### config.mk
export PLATFORM = asap7
export DESIGN_NAME = stream_downsize
export DESIGN_NICKNAME = d
export VERILOG_FILES = /design/src/rtl/stream_downsize.sv
export SDC_FILE = /design/constraint.sdc
export NUM_CORES = 1
export LEC_CHECK = 0
export BUFFER_PORTS_ARGS = -buffer_cell BUFx2_ASAP7_75t_R
export CORE_UTILIZATION = 40
export CORNER = TC
export DETAILED_ROUTE_END_ITERATION = 8
export GPL_TIMING_DRIVEN = 0
export MAX_ROUTING_LAYER = M5
export SETUP_SLACK_MARGIN = 15.0
export SYNTH_ARGS = -nofsm -noshare
export SYNTH_HDL_FRONTEND = slang
export SYNTH_SLANG_ARGS = --single-unit
### constraint.sdc
# times in ps, capacitances in fF
create_clock -name clk -period 370 [get_ports clk]
set_input_delay 18.5 -clock clk [delete_from_list [all_inputs] [get_ports clk]]
set_output_delay 18.5 -clock clk [all_outputs]
set_load 2 [all_outputs]
### src/rtl/stream_downsize.sv
// Wide-to-narrow stream converter: buffers one wide beat and replays its kept
// lanes, lowest lane first, as one narrow beat per cycle.
module stream_downsize #(
    parameter int T_DATA_WIDTH = 1,
    parameter int T_DATA_RATIO = 2
) (
    input  logic                                       clk,
    input  logic                                       rst,
    input  logic [T_DATA_RATIO-1:0][T_DATA_WIDTH-1:0]  s_data_i,
    input  logic [T_DATA_RATIO-1:0]                    s_keep_i,
    input  logic                                       s_last_i,
    input  logic                                       s_valid_i,
    output logic                                       s_ready_o,
    output logic [T_DATA_WIDTH-1:0]                    m_data_o,
    output logic                                       m_last_o,
    output logic                                       m_valid_o,
    input  logic                                       m_ready_i
);
    localparam int T_WIDTH_RATIO = $clog2(T_DATA_RATIO);

    typedef enum logic {IDLE, BUSY} state_t;

    state_t                                    r_state;
    logic [T_DATA_RATIO-1:0][T_DATA_WIDTH-1:0] r_buf;
    logic [T_DATA_RATIO-1:0]                   r_rem;
    logic                                      r_last;
    logic [T_DATA_WIDTH-1:0]                   r_mData;
    logic                                      r_mLast;

    logic                                      w_remOneHot;
    logic                                      w_inFire;
    logic                                      w_outFire;
    logic [T_DATA_RATIO-1:0]                   w_remNext;
    logic [T_DATA_RATIO-1:0][T_DATA_WIDTH-1:0] w_bufNext;
    logic                                      w_lastNext;

    function automatic logic [T_WIDTH_RATIO-1:0] lowestSet(input logic [T_DATA_RATIO-1:0] mask);
        lowestSet = '0;
        for (int i = T_DATA_RATIO - 1; i >= 0; i--) begin
            if (mask[i]) lowestSet = T_WIDTH_RATIO'(i);
        end
    endfunction

    function automatic logic isOneHot(input logic [T_DATA_RATIO-1:0] mask);
        isOneHot = (mask != '0) && ((mask & (mask - T_DATA_RATIO'(1))) == '0);
    endfunction

    // A new wide beat may enter in the same cycle the final buffered lane leaves.
    assign w_remOneHot = isOneHot(r_rem);
    assign s_ready_o   = !rst && ((r_state == IDLE) || (m_ready_i && w_remOneHot));
    assign w_inFire    = s_valid_i && s_ready_o;
    assign w_outFire   = (r_state == BUSY) && m_ready_i;

    always_comb begin
        w_remNext  = r_rem;
        w_bufNext  = r_buf;
        w_lastNext = r_last;
        if (w_outFire) begin
            w_remNext = r_rem & (r_rem - T_DATA_RATIO'(1));
        end
        if (w_inFire) begin
            w_remNext  = s_keep_i;
            w_bufNext  = s_data_i;
            w_lastNext = s_last_i;
        end
    end

    // Output lane and last flag are precomputed from the next mask so m_* come straight from flops.
    always_ff @(posedge clk) begin
        if (rst) begin
            r_state <= IDLE;
            r_rem   <= '0;
            r_last  <= 1'b0;
            r_mLast <= 1'b0;
        end else begin
            r_buf   <= w_bufNext;
            r_rem   <= w_remNext;
            r_last  <= w_lastNext;
            r_state <= (w_remNext != '0) ? BUSY : IDLE;
            r_mData <= w_bufNext[lowestSet(w_remNext)];
            r_mLast <= w_lastNext && isOneHot(w_remNext);
        end
    end

    assign m_valid_o = (r_state == BUSY);
    assign m_data_o  = r_mData;
    assign m_last_o  = r_mLast;

endmodule

# After elaboration in Yosys (flattened, before gate mapping)
# Cells that the tools add are included.
[word_totals] input_bits=9 regBits=8
[op_classes] mux=10 bitwise_logic=3 n_addsub=2 n_reduce_logical=13 order_cmp=1
[op_table] operator="logical AND 1 bit" n=7
[op_table] operator="2-to-1 mux 1 bit" n=7
[op_table] operator="2-to-1 mux 2 bit" n=3
[op_table] operator="AND 2 bit" n=2
[op_table] operator="zero test 2 bit" n=2
[op_table] operator="nonzero test 2 bit" n=2
[op_table] operator="subtractor 2 x 1 -> 2 bit (second input constant)" n=2
[op_table] operator="less-than comparator 1 x 2 -> 1 bit (second input constant)" n=1
[op_table] operator="zero test 1 bit" n=1
[op_table] operator="logical OR 1 bit" n=1
[op_table] operator="NOT 1 bit" n=1

# Logic depth before layout (Yosys ltp)
# Gate-level depths: netlist of the first run.
[logic_depth] ltp_word=14 depth_mapped=6 ltp_nobuf=5

# Worst setup path after synthesis of the first run
# No wires, ideal clock.
[synth_timing] path_kind="flip-flop to flip-flop" startpoint="register r_state (netlist: m_valid_o)" endpoint="register r_mData (netlist: m_data_o)" arrival_time_ps=220.6 path_stages_with_launch=6 path_slack_ps=140.9 setup_time_ps=8.6 required_time_ps=361.4 cell_sequence="DFFHQNx1 INVx4 OR3x1 AOI211x1 AND5x1 AOI221x1"
[synth_between] elab_chain_cells=10 word_cells_on_any_way=13 classes_between="mux: 8; bitwise: 1; reduce/logical: 4"
[synth_rtl] item="start: declaration" line="23" text="state_t r_state;"
[synth_rtl] item="start signal: assignment" line="79" text="r_state <= (w_remNext != '0) ? BUSY : IDLE;"
[synth_rtl] item="NOT 1 bit" line="50" text="assign s_ready_o = !rst && ((r_state == IDLE) || (m_ready_i && w_remOneHot));"
[synth_rtl] item="logical OR 1 bit" line="50"
[synth_rtl] item="logical AND 1 bit" line="50"
[synth_rtl] item="logical AND 1 bit" line="51" text="assign w_inFire = s_valid_i && s_ready_o;"
[synth_rtl] item="2-to-1 mux 2 bit" line="61" text="if (w_inFire) begin"
[synth_rtl] item="2-to-1 mux 1 bit (2 in series)" line="40" text="if (mask[i]) lowestSet = T_WIDTH_RATIO'(i);"
[synth_rtl] item="2-to-1 mux 1 bit" line="70" text="if (rst) begin"
[synth_rtl] item="2-to-1 mux 1 bit (implied by the code) (*) (2 in series)" line="80" text="r_mData <= w_bufNext[lowestSet(w_remNext)];"
[synth_rtl] item="end signal: assignment" line="80"
[synth_rtl] item="end: declaration" line="27" text="logic [T_DATA_WIDTH-1:0] r_mData;"
# Every way passes the cells marked *; elsewhere a longest branch is shown, timed or not. The select of a mux whose other input is x is not followed.
# A chain may end at the register's enable or synchronous reset.

# Final worst setup path of the first run
# Ends and elaborated chain as after synthesis.

==> parameters.txt, run 1 <==
Parameter                              Value

GRT
  Via count of the first global-routing pass    499
  Aggregate global routing overflow    0
  GRT Util Overall    0.0560
  Largest net degree at the start of global routing    9
  First-pass GRT wire length    190 microns

Cells and area
  Proportion of layout cells with a drive suffix above 1    0.439
  Number of antenna cells inserted    0
  Relative area change from synthesis to final layout    28.9%
  Total of fill cells in the finished design    105
  Total number of nets in the final design    77

Place
  Post-Place Worst Slack    128 ps
  HPWL after DPL    86.5 microns
  Last weighted congestion value of the routability-driven placer    0.494
  Count of port buffers added during placement    11

Die
  Initial Utilization    0.411
  Row count    15
  Die area    37.6 sq um
  DIE HEIGHT    6.13 microns
  Floorplan core area    16.6 sq um
  Width of the die    6.13 microns
  I/O pin count    13

Timing
  Setup slack of the critical path after layout    123 ps
  Setup repair after global routing missed its margin    no
  Total count of max-transition violations in the final report    0
  Final Cycle Share    0.668
  Accumulated negative setup slack    0 ps
  Final count of negative-setup-slack endpoints    0
  Hold Vio Cnt, Final    0
  Highest attainable clock frequency    4050 MHz
  Worst Max-Slew Pin Slew    76.9 ps
  Slew HR    0.760
  Clock period minus worst slack    247 ps
  Worst clock skew on the final layout    2.29 ps

Detailed routing
  Routed M4 length    10 microns
  Drt via density    5.50
  Sum of M3 wire segment lengths after detailed routing    45 microns
  Number of search-and-repair iterations in the first detailed-routing pass    2
  Routed Antenna Nets    0
  DRT Wirelength    109 microns
  Wire length on M2    44 microns
  Post-detailed-route wirelength per cell    1.14 microns
  DR iter-0 viols    8
  Total number of vias    528
  DR DRC count    0

Yosys
  Mean instance size in the synthesized netlist    0.134 sq um
  Nets in the synthesized netlist    60
  Post-synth design cell area    6.82 sq um
  Library cells used by synthesis    23
  Seq cells post-synth    8
  Sequential area share after synthesis    0.342
  Cells after synthesis    51
  Number of warnings issued by yosys    1

Clock network
  CTS buffer count    3
  Clk slew on worst S/H paths    16 ps
  Clk sink count    8
  Root buffer cell    BUFx2
  CTS tree    done
  Number of buffers inserted for hold repair after clock tree synthesis    1
  Buffers inserted during post-CTS setup optimization    0
  Clock tree buffer depth    2
  Worst-Skew Late Latency    37 ps
  Number of H-tree branching levels    1
  Post-cts resize count    0

Setup path
  Worst Path Arrival    276 ps
  Critical path fanouts, max    6
  Capturing element type of the critical path    register
  Type of element launching the critical path    register
  Req. time, crit path    399 ps
  Setup Crit Path Kind    reg2reg

Power
  Worst vdd ir    1.65 mV
  Power per Cell Area    7630 nW/um^2
  Total leakage power    6.60 nW

Hold path
  Worst min path class    in2reg

Flow run
  Count of maximum capacitance violations    0

Status
  Run status    complete, no violations
[stage by stage]
step	utilization	instance area [sq um]	hold WS [ps]	power, W	cells
2_1_floorplan	-	6.82	26.5	0.0000467	51
3_3_place_gp	0.511	8.50	34.5	0.0000511	92
3_5_place_dp	0.511	8.50	34.3	0.0000512	92
4_1_cts	0.529	8.79	4.46	0.0000674	96
5_1_grt	0.529	8.79	4.24	0.0000696	96
6_report	0.529	8.79	4.57	0.0000671	96
[metal layers]
metal,track usage,share of wire
M2,0.0909,0.40
M3,0.0719,0.41
M4,0.0260,0.092
M5,0.0255,0.083
M6,-,0
M7,-,0
[layout make-up]
type,count,area [sq um],area share
clock buffers,3,0.219,0.0249
repair buffers,12,0.875,0.0995
flip-flops and latches,8,2.33,0.265
plain buffers,1,0.146,0.0166
well taps,30,0.875,0.0995
multi-input cells,33,3.88,0.441
inverters,9,0.467,0.0531
[synth_stat cells]
master | count | area, sq um
OA31x2 | 1 | 0.219
AND3x1 | 3 | 0.262
AND4x1 | 1 | 0.102
INVx3 | 1 | 0.0729
OR3x1 | 1 | 0.0875
AOI21x1 | 1 | 0.117
INVx1 | 7 | 0.306
NOR2x1 | 2 | 0.175
AOI221x1 | 2 | 0.408
NAND2x1 | 3 | 0.262
XOR2x1 | 1 | 0.175
XNOR2x2 | 1 | 0.160
DFFHQNx1 | 8 | 2.33
AOI211x1 | 2 | 0.350
OA21x2 | 1 | 0.102
AND2x2 | 5 | 0.437
NAND3x1 | 1 | 0.160
AO221x2 | 1 | 0.160
AO21x1 | 4 | 0.350
BUFx6f | 1 | 0.146
AND5x1 | 1 | 0.117
INVx4 | 1 | 0.0875
AND4x2 | 2 | 0.233
[state kept, by name (all words and copies together), names as in the netlist]
register,cells
m_last_o,1
r_last,1
r_buf,2
r_rem,2
m_valid_o,1
m_data_o,1
[worst max-delay path: stages, from the launching register on]
cell      delay, ps
DFFHQNx1         78
INVx4            12
OR3x1            35
AOI211x1         43
AND5x1           52
AOI221x1         16
[report_power, final]
part	internal (W)	switching [W]	total, W
registers	0.0000302	0.00000196	0.0000322
clock network	0.00000828	0.00000834	0.0000166
logic	0.00000897	0.00000935	0.0000183
[path summary, 6_finish.rpt]
check / slack [ps] / endpoint / from / cells past startpoint
setup / recovery: 123 / m_data_o / m_valid_o / 5
hold / removal: 5 / r_buf[1] / s_data_i[1] / 3
setup reg to reg: 123 / m_data_o / m_valid_o / 5
hold reg to reg: 61 / m_data_o / m_data_o / 1
[logic make-up after synthesis]
kind of cell | after synthesis | share of synthesized area
compound gates | 12 | 0.250
xor+xnor | 2 | 0.0491
buf+inv | 10 | 0.0897
flops | 8 | 0.342
simple gates | 19 | 0.269
[layout by cell type (no fill, tap or decap)]
master and count:
AOI221x1 2, AOI211x1 2, AND4x1 1, XNOR2x2 1
BUFx2 15, INVx3 1, OA21x2 1, AND4x2 2
OA31x2 1, AND5x1 1, AO21x1 4, BUFx6f 1
INVx1 7, NAND3x1 1, NOR2x1 2, AND2x2 5
AOI21x1 1, DFFHQNx1 8, NAND2x1 3, AO221x2 1
INVx4 1, AND3x1 3, XOR2x1 1, OR3x1 1
(Power assumes the default switching activity.)
==> inputs of run 2 (changes only) <==
Settings changed: ABC_AREA set to 1, CORE_AREA set to 1 1 5.1 5.3, CORE_UTILIZATION 40 to not set, DIE_AREA set to 0 0 6.1 6.3.
Clock period 370 ps to 240 ps, I/O delays scaled along.
==> parameters.txt, run 2 <==
Parameter                              Value

Power
  Design Power    0.000109 W
  Worst vdd ir    2.19 mV
  Total leakage power    6.42 nW
  Power per Cell Area    13300 nW/um^2

Place
  Last weighted congestion value of the routability-driven placer    0.501
  HPWL after DPL    67.5 microns
  Post-Place Worst Slack    -8.68 ps
  Count of port buffers added during placement    12
  Post-placement cell area    7.68 sq um

Setup path
  Critical path's most frequent cell    OAI21x1
  Cells along the critical path    AND2x4 > OAI21x1 > NAND2x1 > OAI21x1 > OAI21x1 > NOR2x1 > OA21x2
  Largest stage delay, worst path    66 ps
  Launching instance or port of the critical path    r_rem[0]
  Capturing element type of the critical path    register
  Launch point of the worst reg-to-reg path    r_rem[0]
  Worst Path Arrival    267 ps
  Req. time, crit path    265 ps
  Critical path fanouts, max    4
  Setup Crit Path Kind    reg2reg
  Type of element launching the critical path    register
  Cell with the largest stage delay on the worst path    DFFHQNx1

Hold path
  Worst min path class    in2reg
  Beginning of the worst hold path    rst

Yosys
  Library cells used by synthesis    14
  Cells after synthesis    45
  Post-synth design cell area    5.93 sq um
  Share of synthesized cell area in full adder, half adder and majority cells    0
  Share of the synthesized area in compound gates (AO/OA/AOI/OAI)    0.292
  Xor and xnor fraction of the mapped netlist area    0
  Number of warnings issued by yosys    1
  Largest family of logic cells by synthesized area    compound AO/OA/AOI/OAI gates
  Mean instance size in the synthesized netlist    0.132 sq um
  Area fraction in and, or, nand and nor cells after synthesis    0.231
  Primary flip-flop cell chosen by synthesis mapping    DFFHQNx1
  Top post-synthesis cells by area    DFFHQNx1, OAI21x1, AND2x2
  Cell accounting for the most synthesized area    DFFHQNx1
  Seq cells post-synth    8
  Synth cell count leaders    DFFHQNx1, OAI21x1, INVx1, AND2x2
  Nets in the synthesized netlist    54
  Area fraction of the dominant cell type after synthesis    0.393
  Async S/R FF share, synth    0
  Sequential area share after synthesis    0.393

Cells and area
  Relative area change from synthesis to final layout    38.6%
  Multi-input combinational cell area    3.11 sq um
  Most frequent cells in the layout    BUFx2, OAI21x1, DFFHQNx1
  Top Registers    r_buf x2, r_rem x2
  Total of fill cells in the finished design    104
  Most common library cell in the layout ignoring fill and taps    BUFx2
  Total number of nets in the final design    75
  Number of antenna cells inserted    0
  Proportion of layout cells with a drive suffix above 1    0.500
  Sequential cell area    2.33 sq um
  Post-Layout Inst Area    8.22 sq um
  Final core utilization    0.501

Status
  Run status    complete, but fails checks
  Violations in the final reports    setup timing

Timing
  Total count of max-transition violations in the final report    0
  Worst clock skew on the final layout    1.78 ps
  Setup repair after global routing missed its margin    yes
  Highest attainable clock frequency    4130 MHz
  Final count of negative-setup-slack endpoints    2
  Final Cycle Share    1.01
  Slew HR    0.808
  Setup slack of the critical path after layout    -2.00 ps
  Worst Max-Slew Pin Slew    61.5 ps
  Hold Vio Cnt, Final    0
  Clock period minus worst slack    242 ps

Clock network
  Clk sink count    8
  CTS tree    done
  CTS buffer count    3
  Clock tree buffer depth    2
  Clk slew on worst S/H paths    15 ps
  Worst-Skew Late Latency    37 ps
  Number of H-tree branching levels    1
  Root buffer cell    BUFx2

Flow run
  Count of maximum capacitance violations    0

Detailed routing
  Sum of M3 wire segment lengths after detailed routing    30 microns
  Drt via density    4.24
  Total number of vias    399
  Wire length on M2    33 microns
  DR DRC count    0
  Post-detailed-route wirelength per cell    0.840 microns
  DRT Wirelength    79 microns
  Routed M4 length    9 microns
  Routed Antenna Nets    0
  Number of search-and-repair iterations in the first detailed-routing pass    1
  DR iter-0 viols    0

Die
  I/O pin count    13
  Width of the die    6.10 microns
  Floorplan core area    16.4 sq um
  Initial Utilization    0.362
  DIE HEIGHT    6.30 microns
  Die area    38.4 sq um
  Row count    15

GRT
  Largest net degree at the start of global routing    9
  GRT Util Overall    0.0416
  Aggregate global routing overflow    0
  First-pass GRT wire length    146 microns
  Via count of the first global-routing pass    398
-- run 2: final cells by class --
| type | count | share of cell area |
|---|---|---|
| Buffer | 1 | 0.0142 |
| Timing Repair Buffer | 16 | 0.145 |
| Sequential cell | 8 | 0.284 |
| Inverter | 8 | 0.0461 |
| Multi-Input combinational cell | 28 | 0.378 |
| Clock buffer | 3 | 0.0266 |
| Tap cell | 30 | 0.106 |
-- run 2: where the power goes --
| group | internal (W) | total, W | leakage (nW) | switching [W] |
|---|---|---|---|---|
| clock | 0.0000128 | 0.0000251 | 0.205 | 0.0000123 |
| sequential | 0.0000475 | 0.0000501 | 1.80 | 0.00000264 |
| combinational | 0.0000169 | 0.0000340 | 4.41 | 0.0000171 |
| total | 0.0000772 | 0.000109 | 6.42 | 0.0000321 |
-- run 2: logic make-up after synthesis --
logic type / count (synthesis)
compound gates: 16
buf+inv: 9
flops: 8
simple gates: 12
-- run 2: path summary, 6_finish.rpt --
check	cells past startpoint	end	slack, ps
worst max-delay path	7	m_last_o	-2
worst min-delay path	3	m_data_o	6
worst max register to register	7	m_last_o	-2
worst min register to register	2	r_last	61
-- run 2: metrics by stage --
stage / setup TNS (ps) / std cells / hold WS (ps)
after CTS: -3.79 / 93 / 1.67
after floorplan: 0 / 45 / 9.16
after global placement: -11.3 / 87 / 35.2
final: -3.33 / 94 / 5.57
after global routing: -24.1 / 94 / 3.44
after detailed placement: -14.8 / 87 / 35.7
-- run 2: routing by layer --
metal | vias to the layer above | part of all wire | global-route usage
M7 | - | 0 | -
M1 | 180 | - | -
M5 | 0 | 0.063 | 0.0283
M2 | 190 | 0.42 | 0.0628
M6 | 0 | 0 | -
M3 | 16 | 0.38 | 0.0488
M4 | 13 | 0.11 | 0.0218
-- run 2: critical path, delay by kind of cell, from the launching register on --
kind | cells | cell delay (ps)
DFF | 1 | 66
AOI/OAI and AO/OA | 4 | 92
and+or+nand+nor | 3 | 71
-- run 2: timing repair --
action | in CTS | in global routing
gates resized for setup | 0 | 1
setup buffers | 1 | 0
hold buffers | 2 | 1
endpoints found under the hold margin | 1 | 1
setup endpoints to repair | 3 | 4
pin swaps | 1 | 0
==> inputs of run 3 (changes only) <==
Settings changed: ABC_AREA 1 to not set, CORE_AREA 1 1 5.1 5.3 to not set, CORE_UTILIZATION set to 40, DIE_AREA 0 0 6.1 6.3 to not set.
==> parameters.txt, run 3 (synthesized netlist as in run 1, its figures left out) <==
Parameter                              Value

Status
  Run status    complete, no violations

GRT
  M3 track demand over resource in global routing    0.0800
  Via count of the first global-routing pass    529
  M2 GRT Util    0.0836
  GRT Util Overall    0.0565
  First-pass GRT wire length    193 microns
  M4 track utilization from global routing    0.0248
  Busiest metal layer after global routing    M2
  Largest net degree at the start of global routing    9
  Aggregate global routing overflow    0

Detailed routing
  Post-detailed-route wirelength per cell    1.16 microns
  Routed Antenna Nets    0
  DR DRC count    0
  Wire length on M2    47 microns
  DR iter-0 viols    1
  Total number of vias    529
  Routed M4 length    10 microns
  Number of search-and-repair iterations in the first detailed-routing pass    2
  DRT Wirelength    119 microns
  Drt via density    5.14
  Sum of M3 wire segment lengths after detailed routing    52 microns

Timing
  Hold Vio Cnt, Final    0
  Clock period minus worst slack    225 ps
  Slew HR    0.847
  Accumulated negative setup slack    0 ps
  Final count of negative-setup-slack endpoints    0
  Setup repair after global routing missed its margin    yes
  Total count of max-transition violations in the final report    0
  Hold WS    2.69 ps
  Worst Max-Slew Pin Slew    48.9 ps
  Worst clock skew on the final layout    0.832 ps
  Final Cycle Share    0.937
  Highest attainable clock frequency    4450 MHz

Power
  Power per Cell Area    11900 nW/um^2
  Total leakage power    7.72 nW
  Worst vdd ir    2.31 mV

Cells and area
  Most frequent cells in the layout    BUFx2, INVx1, DFFHQNx1
  Top Registers    r_buf x2, r_rem x2
  Final standard cell count with taps included and fillers excluded    103
  Post-Layout Inst Area    9.48 sq um
  Final core utilization    0.570
  Number of antenna cells inserted    0
  Total number of nets in the final design    83
  Proportion of layout cells with a drive suffix above 1    0.521
  Most common library cell in the layout ignoring fill and taps    BUFx2
  Relative area change from synthesis to final layout    38.9%

Hold path
  Worst hold stages    3
  Beginning of the worst hold path    rst
  Worst min path class    in2reg

Die
  Die area    37.6 sq um
  DIE HEIGHT    6.13 microns
  Width of the die    6.13 microns
  Initial Utilization    0.411
  I/O pin count    13
  Floorplan core area    16.6 sq um
  Row count    15

Setup path
  Critical path fanouts, max    6
  Capturing element type of the critical path    register
  CP Depth    5
  Launch point of the worst reg-to-reg path    m_valid_o
  Type of element launching the critical path    register
  Largest stage delay, worst path    73 ps
  Cell with the largest stage delay on the worst path    DFFHQNx2
  Cells along the critical path    INVx4 > OR3x1 > AO221x2 > XNOR2x2 > AND2x2
  Cell family with the largest share of critical-path delay    flip-flops
  Worst Path Arrival    252 ps
  Req. time, crit path    267 ps
  Setup Crit Path Kind    reg2reg
  Launching instance or port of the critical path    m_valid_o
  Length in cells of the worst reg-to-reg path    5
  Buffers and inverters on the worst path    1

Clock network
  Worst-Skew Late Latency    37 ps
  CTS buffer count    3
  CTS tree    done
  Clk sink count    8
  Clock tree buffer depth    2
  Clk slew on worst S/H paths    15 ps
  Number of H-tree branching levels    1
  Root buffer cell    BUFx2

Place
  Last weighted congestion value of the routability-driven placer    0.493
  Cell count after placement    92
  HPWL after DPL    90.1 microns
  Post-placement cell area    8.51 sq um
  Count of port buffers added during placement    11

Flow run
  Count of maximum capacitance violations    0
## run 3: metrics by stage
stage                power, W  setup WS, ps
global placement    0.0000789          5.38
detailed placement  0.0000790          4.61
global route         0.000117          9.94
floorplan           0.0000720          16.5
finish               0.000113          15.2
CTS                  0.000112          14.0
## run 3: final cells by class
type,count,area [sq um]
fillers,102,7.14
clock buffers,4,0.292
multi-input cells,33,3.89
inverters,9,0.467
plain buffers,1,0.146
flip-flops and latches,8,2.35
repair buffers,18,1.46
well taps,30,0.875
## run 3: path summary, 6_finish.rpt
path                    end  slack [ps]
setup / recovery   m_last_o          15
hold reg to reg    m_data_o          61
hold / removal    m_valid_o           3
setup reg to reg   m_last_o          15
## run 3: worst reg2reg max path: stages, from the launching register on
cell and delay [ps]:
DFFHQNx2 73, INVx4 11, OR3x1 36, AO221x2 45, XNOR2x2 31, AND2x2 19
## run 3: per-layer routing
metal,share of wire,vias up
M2,0.39,269
M5,0.067,0
M4,0.084,13
M7,0,-
M6,0,0
M1,-,219
M3,0.44,28
## run 3: repair_timing
item / 4_1_cts / 5_1_grt
resized for setup: 1 / 2
hold endpoints to repair: 4 / 0
hold buffers: 2 / 0
pin swaps: 3 / 4
setup endpoints to repair: 3 / 3
setup buffers: 4 / 1
## run 3: power by group
part	total [W]	internal (W)	switching [W]
clock network	0.0000305	0.0000168	0.0000137
logic	0.0000329	0.0000175	0.0000154
registers	0.0000497	0.0000467	0.00000299
